## config.mk

```make
export PLATFORM = ihp-sg13g2
export DESIGN_NAME = key_press_counter
export DESIGN_NICKNAME = d
export VERILOG_FILES = /design/src/rtl/key_press_counter.sv
export SDC_FILE = /design/constraint.sdc
export NUM_CORES = 1
export LEC_CHECK = 0
export ABC_AREA = 1
export BUFFER_PORTS_ARGS = -buffer_cell sg13g2_buf_2
export CAP_MARGIN = 15
export CORE_MARGIN = 22
export CORE_UTILIZATION = 28
export DETAILED_ROUTE_END_ITERATION = 10
export PLACE_DENSITY_LB_ADDON = 0.3
export SYNTH_ARGS = -nofsm -noshare
export SYNTH_HDL_FRONTEND = slang
export SYNTH_SLANG_ARGS = --single-unit
```

## constraint.sdc

```tcl
create_clock -name clk -period 2.75 [get_ports clk]
set_clock_uncertainty 0.05 [all_clocks]
set_input_delay 0.55 -clock clk [delete_from_list [all_inputs] [get_ports clk]]
set_output_delay 0.55 -clock clk [all_outputs]
set_load 0.02 [all_outputs]
```

## src/rtl/key_press_counter.sv

```systemverilog
`default_nettype none
// ============================================================================
// Module      : key_press_counter
// Description : Classifies presses of a debounced key by hold time. A short
//               press increments a DIGITS-digit BCD counter on release; a long
//               press clears it. The count is shown on a multiplexed,
//               active-low 7-segment display, and single-cycle event pulses
//               are emitted for downstream logic and LEDs.
// Ports       :
//   clk          in   system clock, all logic on the rising edge
//   rst          in   asynchronous, active-high reset
//   key_in       in   debounced key level
//   count        out  BCD count, digit 0 in bits [3:0]
//   press_pulse  out  one-cycle high when the count increments
//   clr_pulse    out  one-cycle high when a long press clears the count
//   ovf_pulse    out  one-cycle high when the count wraps all-9s -> all-0s
//   seg          out  active-low segments, seg[0]=a .. seg[6]=g
//   dig_sel      out  active-low one-hot digit enable
// Revision    : 1.0 - initial release
// ============================================================================
module key_press_counter #(
    parameter int   DIGITS      = 2,
    parameter int   LONG_PRESS  = 8,
    parameter int   SCAN_DIV    = 4,
    parameter logic PRESS_LEVEL = 1'b0
) (
    input  logic                clk,
    input  logic                rst,
    input  logic                key_in,
    output logic [4*DIGITS-1:0] count,
    output logic                press_pulse,
    output logic                clr_pulse,
    output logic                ovf_pulse,
    output logic [6:0]          seg,
    output logic [DIGITS-1:0]   dig_sel
);

    // ------------------------------------------------------------------------
    // Constants
    // ------------------------------------------------------------------------
    localparam int c_HOLD_W = $clog2(LONG_PRESS + 1);
    localparam int c_SCAN_W = (SCAN_DIV > 1) ? $clog2(SCAN_DIV) : 1;
    localparam int c_IDX_W  = (DIGITS > 1) ? $clog2(DIGITS) : 1;

    localparam logic [c_HOLD_W-1:0] c_HOLD_MAX  = c_HOLD_W'(LONG_PRESS);
    localparam logic [c_HOLD_W-1:0] c_HOLD_ONE  = c_HOLD_W'(1);
    localparam logic [c_SCAN_W-1:0] c_SCAN_LAST = c_SCAN_W'(SCAN_DIV - 1);
    localparam logic [c_SCAN_W-1:0] c_SCAN_ONE  = c_SCAN_W'(1);
    localparam logic [c_IDX_W-1:0]  c_IDX_LAST  = c_IDX_W'(DIGITS - 1);
    localparam logic [c_IDX_W-1:0]  c_IDX_ONE   = c_IDX_W'(1);
    localparam logic [DIGITS-1:0]   c_DIG_ONE   = DIGITS'(1);

    // FSM state encoding
    localparam logic [1:0] c_ST_IDLE = 2'd0;
    localparam logic [1:0] c_ST_HELD = 2'd1;
    localparam logic [1:0] c_ST_LONG = 2'd2;

    // ------------------------------------------------------------------------
    // Registers
    // ------------------------------------------------------------------------
    logic                r_key;
    logic [1:0]          r_state;
    logic [c_HOLD_W-1:0] r_hold_cnt;
    logic [4*DIGITS-1:0] r_count;
    logic                r_press;
    logic                r_clr;
    logic                r_ovf;
    logic [c_SCAN_W-1:0] r_scan_cnt;
    logic [c_IDX_W-1:0]  r_idx;
    logic [DIGITS-1:0]   r_dig_sel;

    // ------------------------------------------------------------------------
    // Combinational nets
    // ------------------------------------------------------------------------
    logic                w_pressed;
    logic [1:0]          w_state_next;
    logic [c_HOLD_W-1:0] w_hold_next;
    logic [4*DIGITS-1:0] w_count_next;
    logic                w_press_next;
    logic                w_clr_next;
    logic                w_ovf_next;
    logic [4*DIGITS-1:0] w_count_inc;
    logic                w_carry;
    logic                w_all_nines;
    logic                w_scan_wrap;
    logic [c_SCAN_W-1:0] w_scan_next;
    logic [c_IDX_W-1:0]  w_idx_next;
    logic [3:0]          w_digit;

    assign w_pressed = (r_key == PRESS_LEVEL);

    // ------------------------------------------------------------------------
    // BCD increment: a ripple carry enters digit 0; every digit at 9 rolls to
    // 0 and passes the carry on. A carry surviving past the top digit means
    // the whole count was all-9s, which is the overflow condition.
    // ------------------------------------------------------------------------
    always_comb begin
        w_count_inc = r_count;
        w_carry     = 1'b1;
        for (int i = 0; i < DIGITS; i++) begin
            if (w_carry) begin
                if (r_count[4*i +: 4] == 4'd9) begin
                    w_count_inc[4*i +: 4] = 4'd0;
                end else begin
                    w_count_inc[4*i +: 4] = r_count[4*i +: 4] + 4'd1;
                    w_carry               = 1'b0;
                end
            end
        end
        w_all_nines = w_carry;
    end

    // ------------------------------------------------------------------------
    // Press classification FSM: next-state and event logic.
    // In HELD the release test comes before the threshold test, so a release
    // can never be mistaken for a long press on the same sample.
    // ------------------------------------------------------------------------
    always_comb begin
        w_state_next = r_state;
        w_hold_next  = r_hold_cnt;
        w_count_next = r_count;
        w_press_next = 1'b0;
        w_clr_next   = 1'b0;
        w_ovf_next   = 1'b0;
        case (r_state)
            c_ST_IDLE: begin
                if (w_pressed) begin
                    w_state_next = c_ST_HELD;
                    w_hold_next  = c_HOLD_ONE;
                end
            end
            c_ST_HELD: begin
                if (!w_pressed) begin
                    w_state_next = c_ST_IDLE;
                    w_count_next = w_count_inc;
                    w_press_next = 1'b1;
                    w_ovf_next   = w_all_nines;
                end else if (r_hold_cnt == c_HOLD_MAX) begin
                    w_state_next = c_ST_LONG;
                    w_count_next = '0;
                    w_clr_next   = 1'b1;
                end else begin
                    w_hold_next = r_hold_cnt + c_HOLD_ONE;
                end
            end
            c_ST_LONG: begin
                // The clear already happened; just wait for the release.
                if (!w_pressed) begin
                    w_state_next = c_ST_IDLE;
                end
            end
            default: begin
                w_state_next = c_ST_IDLE;
                w_hold_next  = '0;
            end
        endcase
    end

    // ------------------------------------------------------------------------
    // Key sampling, FSM state, count and event pulse registers
    // ------------------------------------------------------------------------
    always_ff @(posedge clk or posedge rst) begin
        if (rst) begin
            r_key      <= ~PRESS_LEVEL;
            r_state    <= c_ST_IDLE;
            r_hold_cnt <= '0;
            r_count    <= '0;
            r_press    <= 1'b0;
            r_clr      <= 1'b0;
            r_ovf      <= 1'b0;
        end else begin
            r_key      <= key_in;
            r_state    <= w_state_next;
            r_hold_cnt <= w_hold_next;
            r_count    <= w_count_next;
            r_press    <= w_press_next;
            r_clr      <= w_clr_next;
            r_ovf      <= w_ovf_next;
        end
    end

    // ------------------------------------------------------------------------
    // Display scan: free-running, independent of the FSM. dig_sel is
    // registered from the same next index as r_idx, so it always matches the
    // digit being decoded onto seg.
    // ------------------------------------------------------------------------
    assign w_scan_wrap = (r_scan_cnt == c_SCAN_LAST);
    assign w_scan_next = w_scan_wrap ? '0 : (r_scan_cnt + c_SCAN_ONE);

    always_comb begin
        w_idx_next = r_idx;
        if (w_scan_wrap) begin
            if (r_idx == c_IDX_LAST) begin
                w_idx_next = '0;
            end else begin
                w_idx_next = r_idx + c_IDX_ONE;
            end
        end
    end

    always_ff @(posedge clk or posedge rst) begin
        if (rst) begin
            r_scan_cnt <= '0;
            r_idx      <= '0;
            r_dig_sel  <= ~c_DIG_ONE;
        end else begin
            r_scan_cnt <= w_scan_next;
            r_idx      <= w_idx_next;
            r_dig_sel  <= ~(c_DIG_ONE << w_idx_next);
        end
    end

    // Select the digit currently being scanned.
    always_comb begin
        w_digit = 4'd0;
        for (int i = 0; i < DIGITS; i++) begin
            if (r_idx == c_IDX_W'(i)) begin
                w_digit = r_count[4*i +: 4];
            end
        end
    end

    // Active-low 7-segment decode, bit order {g,f,e,d,c,b,a}.
    // Codes 10..15 cannot occur and blank the digit.
    always_comb begin
        case (w_digit)
            4'd0:    seg = 7'b1000000;
            4'd1:    seg = 7'b1111001;
            4'd2:    seg = 7'b0100100;
            4'd3:    seg = 7'b0110000;
            4'd4:    seg = 7'b0011001;
            4'd5:    seg = 7'b0010010;
            4'd6:    seg = 7'b0000010;
            4'd7:    seg = 7'b1111000;
            4'd8:    seg = 7'b0000000;
            4'd9:    seg = 7'b0010000;
            default: seg = 7'b1111111;
        endcase
    end

    // ------------------------------------------------------------------------
    // Outputs
    // ------------------------------------------------------------------------
    assign count       = r_count;
    assign press_pulse = r_press;
    assign clr_pulse   = r_clr;
    assign ovf_pulse   = r_ovf;
    assign dig_sel     = r_dig_sel;

endmodule
`default_nettype wire

```

==> Word level (Yosys, flattened, before mapping) <==
Memory sizes are Yosys's and may differ from the RTL's.
Index checks and enable logic that the tools add are counted.
{ "word_totals": {"ram_bits": 0, "mem_bits_ro": 112, "elab_cells": 66, "regBits": 23, "latchBits": 0, "n_memories": 1} }
{ "mem_list": {"columns": ["memory", "depth", "word_bits", "rd", "rd_ports_with_merged_regs", "wr", "line", "source"], "rows": [
  ["(name not given)", 16, 7, 1, 0, 0, "226", "case (w_digit)"]
]} }
{ "op_classes": {"n_addsub": 5, "mul": 0, "n_lt_le_gt_ge": 0, "div_mod_pow": 0, "eq_ne": 12, "n_mux": 28, "bitwise_logic": 2, "n_reduce_logical": 6, "shifts": 1} }
{ "ops": {"columns": ["operator", "n"], "rows": [
  ["$mux W4", 7],
  ["$mux W8", 2],
  ["$add A4 B1 Y4 const B", 3],
  ["$eq A4 B4 Y1 const B", 3],
  ["$mux W1", 12],
  ["$pmux W4 S3", 1],
  ["$mux W2", 5],
  ["$ne A2 B2 Y1 const B", 4],
  ["$pmux W2 S3", 1],
  ["$reduce_and A3 Y1", 2],
  ["$eq A2 B2 Y1 const B", 2],
  ["$reduce_and A4 Y1", 1],
  ["$ne A3 B3 Y1 const B", 1],
  ["$add A2 B1 Y2 const B", 1],
  ["$eq A2 B1 Y1 const B", 1],
  ["$logic_not A2 Y1", 1],
  ["$ne A2 B1 Y1 const B", 1],
  ["$not A2 Y2", 1],
  ["$reduce_and A2 Y1", 1],
  ["$reduce_bool A2 Y1", 1],
  ["$shl A1 B1 Y2 const A", 1],
  ["$add A1 B1 Y1 const B", 1],
  ["$not A1 Y1", 1]
]} }

==> Logic depth before layout (Yosys ltp) <==
{ "logic_depth": {"depth_word": 5, "depth_mapped": 8, "ltp_nobuf": 8} }

==> Least setup slack after synthesis <==
Ideal clock, no wire load.
{ "synth_timing": {"kind": "register -> output", "startpoint": "register r_count[4], in the netlist count[4]", "endpoint": "output port seg[3]", "required_ns": 2.150, "path_slack_ns": 1.303, "path_stages_with_launch": 8, "arrival_time_ns": 0.847, "cell_sequence": "dfrbpq_1 > inv_1 > nand2_1 > nand2_1 > nand2_1 > nand2_1 > nand2_1 > nand3_1"} }
{ "synth_via": {"elab_chain_len": 2} }
{ "synth_rtl": {"columns": ["item", "line", "source"], "rows": [
  ["start, declared", "64", "logic [4*DIGITS-1:0] r_count;"],
  ["start signal, assigned", "175", "r_count <= w_count_next;"],
  ["$mux W4", "217", "if (r_idx == c_IDX_W'(i)) begin"],
  ["$mem_v2 Z16 W7", null, null],
  ["end, declared", "34", "output logic [6:0] seg,"]
]} }
No other way between the ends.

==> summary.txt <==
Status
  – Status: finished, final reports clean

Floorplanning
  – Die Ht: 133 µm
  – Taps Inserted: 0
  – Die area: 0.0178 mm²
  – Initial Utilization: 0.290
  – Row count: 23
  – Die Span X: 133 µm
  – Core area: 0.00772 mm²
  – # IOs: 23

Min path
  – Hold path start: r_scan_cnt[1]$_DFF_PP0_
  – Hold endpoint: r_scan_cnt[1]$_DFF_PP0_
  – Worst hold path depth: 1
  – Worst hold path type: register to register

Global routing
  – Grt total ovfl: 0
  – GR Util All Layers: 0.0317
  – Initial antenna violation count: 0
  – Global-route wire length before repair: 6.16 mm
  – Largest net degree at the start of global routing: 9
  – Vias in the first global route: 1094

Drt
  – Starting DRT DRC Count: 35
  – Via count: 1047
  – Vias per std cell: 5.34
  – Final wirelength: 3.83 mm
  – Drt first pass iters: 4
  – Final ANT Viol Nets: 0
  – # DRC: 0
  – Post-DR wirelength/cell: 19.5 µm

STA
  – Final hold slack: 0.221 ns
  – Max Fclk: 585 MHz
  – Unrepaired setup endpoints after global routing: no
  – Final Setup Violations: 0
  – Max-fanout violation count: 0
  – Fin. max-slew vios: 0
  – Final setup TNS: 0 ns
  – Crit share post-route: 0.621
  – Slew @ Worst Pin: 0.301 ns
  – Fin worst setup slack: 1.04 ns
  – Final-report hold violation count: 0
  – Tmin final: 1.71 ns
  – Worst slew margin: 0.880

Finish
  – Post-Layout Cell Count: 196
  – Final Cell Area: 0.00251 mm²
  – Nets: 199
  – Synth-to-layout area growth: 12.3%
  – Antenna cells: 0
  – Share of post-route cells with drive strength above 1: 0.189

Yosys
  – Avg Inst Size Synth: 13.4 µm²
  – Yosys cell types: 19
  – Xor/xnor share of the synthesized area: 0.0325
  – Post-synthesis mux area share: 0
  – Compound-Gate Fraction of Synth Area: 0.0600
  – Syn_nets: 170
  – Synthesized cell area: 0.00224 mm²
  – Largest family of logic cells by synthesized area: simple AND/OR/NAND/NOR gates
  – Cells after synthesis: 167
  – Yosys warnings: 1
  – Sequential area share after synthesis: 0.482
  – Yosys reg bits: 22
  – Simple-gate share of the synthesized area: 0.352

Clock network
  – CTS Hold Buffers Added: 0
  – TritonCTS clock tree: built
  – Post-CTS Resized: 0
  – Clock root buffer: buf_4
  – H-tree depth: 2
  – Post-CTS setup buffer count: 0
  – Num CTS Buffers: 5
  – Clock buffer depth: 2
  – Clock latency on the worst-skew pair: 0.19 ns
  – Clock sink total: 22
  – Clock slew seen by the registers of the worst setup and hold paths: 0.05 ns

Setup path
  – CP startpoint kind: register
  – Worst Setup End Kind: primary output
  – Worst Setup Path Type: register to primary output
  – Worst Path Max Fanout: 8
  – Worst Path Required: 2.15 ns
  – Cells on worst reg2reg path: 7
  – Worst r2r src: r_state[0]$_DFFE_PP0P_
  – Worst path arrival time: 1.11 ns
  – Register-to-register setup slack: 1.61 ns
  – RR Endpoint: count[5]$_DFFE_PP0P_

Pwr
  – Sw frac: 0.307
  – Maximum resistive drop on vdd: 1.41 mV
  – Power Internal: 0.663 mW
  – Pwr Density: 381 mW/mm²
  – Leakage: 333 nW
  – Sequential cell fraction of total power: 0.540
  – Clock Power Share: 0.147
  – Comb power frac: 0.313
  – Switching pwr: 0.294 mW

Placement
  – Post-DP Area: 0.00243 mm²
  – Final Wtd Congestion: 0.487
  – Setup Slack @ Placement: 1.25 ns
  – Dpl hpwl: 3.00 mm
  – PortBufs: 22
  – Placed insts: 189

Flow run
  – Max-cap violations: 0
==> synthesized netlist by cell type, drive strengths merged <==
master	n	area, µm²
nor3	5	45.4
nand2	57	428
a22oi	1	10.8
xor2	1	14.5
inv	25	142
nand3	14	127
a21oi	7	68.9
xnor2	4	58.1
nor4	1	10.9
dfrbpq	22	1080
nor2b	1	9.07
buf	2	21.8
nor2	21	167
o21ai	6	54.4
==> critical path: stages (launching register included) <==
cell and delay, ns:
dfrbpq_1 0.27, inv_1 0.09, nand2_1 0.04, nand2_1 0.12
nand2_1 0.09, nand2_1 0.08, nand2_1 0.05, nand3_1 0.07
buf_2 0.11
==> registers in the layout, indices dropped and copies added, names as in the netlist <==
register / cells
r_scan_cnt: 2
r_key: 1
count: 8
clr_pulse: 1
r_hold_cnt: 4
ovf_pulse: 1
r_state: 2
dig_sel: 2
press_pulse: 1
==> layout make-up <==
type | instances | area [µm²]
clock buffers | 5 | 72.6
flip-flops and latches | 22 | 1080
inverters | 25 | 142
clock inverters | 2 | 10.9
fillers | 525 | 5210
repair buffers | 24 | 214
multi-input cells | 118 | 994
==> cell families (layout without fill, tap and decap cells) <==
kind of cell / Yosys count / after routing
AOI/OAI and AO/OA: 14 / 14
DFF: 22 / 22
buffers and inverters: 27 / 56
and+or+nand+nor: 99 / 99
xor gates and xnor gates: 5 / 5
==> cell usage in the layout, fill, tap and decap left out <==
| cell type | netlist | final |
|---|---|---|
| o21ai_1 | 6 | 6 |
| nor4_1 | 1 | 1 |
| nor2b_1 | 1 | 1 |
| buf_2 | 0 | 22 |
| nor2_2 | 4 | 4 |
| a22oi_1 | 1 | 1 |
| xor2_1 | 1 | 1 |
| buf_1 | 1 | 2 |
| a21oi_1 | 6 | 6 |
| dfrbpq_1 | 22 | 22 |
| nor2_1 | 17 | 17 |
| a21oi_2 | 1 | 1 |
| nor3_1 | 5 | 5 |
| nand2_2 | 4 | 4 |
| nand3_1 | 14 | 14 |
| nand2_1 | 53 | 53 |
| inv_1 | 24 | 26 |
| buf_4 | 1 | 5 |
| inv_4 | 1 | 1 |
| xnor2_1 | 4 | 4 |
==> per-stage QoR <==
stage | total power, mW | utilization
after floorplan | 0.714 | -
after global placement | 0.830 | 0.314
after detailed placement | 0.829 | 0.314
after CTS | 0.972 | 0.325
after global routing | 1.01 | 0.325
final | 0.958 | 0.325
==> routing by layer <==
| layer | wire length, µm | GRT usage | vias to the layer above |
|---|---|---|---|
| Metal1 | - | - | 593 |
| Metal2 | 2040 | 0.0769 | 444 |
| Metal3 | 1750 | 0.0529 | 10 |
| Metal4 | 42 | 0 | 0 |
| Metal5 | 0 | 0 | - |
==> power by group through the flow <==
stage                     clock, mW  sequential, mW  combinational, mW
final                         0.141           0.517              0.299
after global routing          0.155           0.524              0.336
after CTS                     0.146           0.519              0.307
after detailed placement          0           0.524              0.305
after global placement            0           0.523              0.306
after floorplan                   0           0.532              0.182
==> worst max-delay path by stage <==
stage                         startpoint  endpoint  slack [ns]  cells past startpoint
floorplan           count[4]$_DFFE_PP0P_    seg[3]        1.30                      7
global placement    dig_sel[0]$_DFF_PP0_    seg[3]        1.28                      9
detailed placement  dig_sel[0]$_DFF_PP0_    seg[3]        1.25                      8
finish              dig_sel[0]$_DFF_PP0_    seg[3]        1.04                      8
CTS                 dig_sel[0]$_DFF_PP0_    seg[3]        1.02                      8
global route        dig_sel[0]$_DFF_PP0_    seg[3]        0.89                      8
No activity file was read; power rests on OpenSTA's default activity.
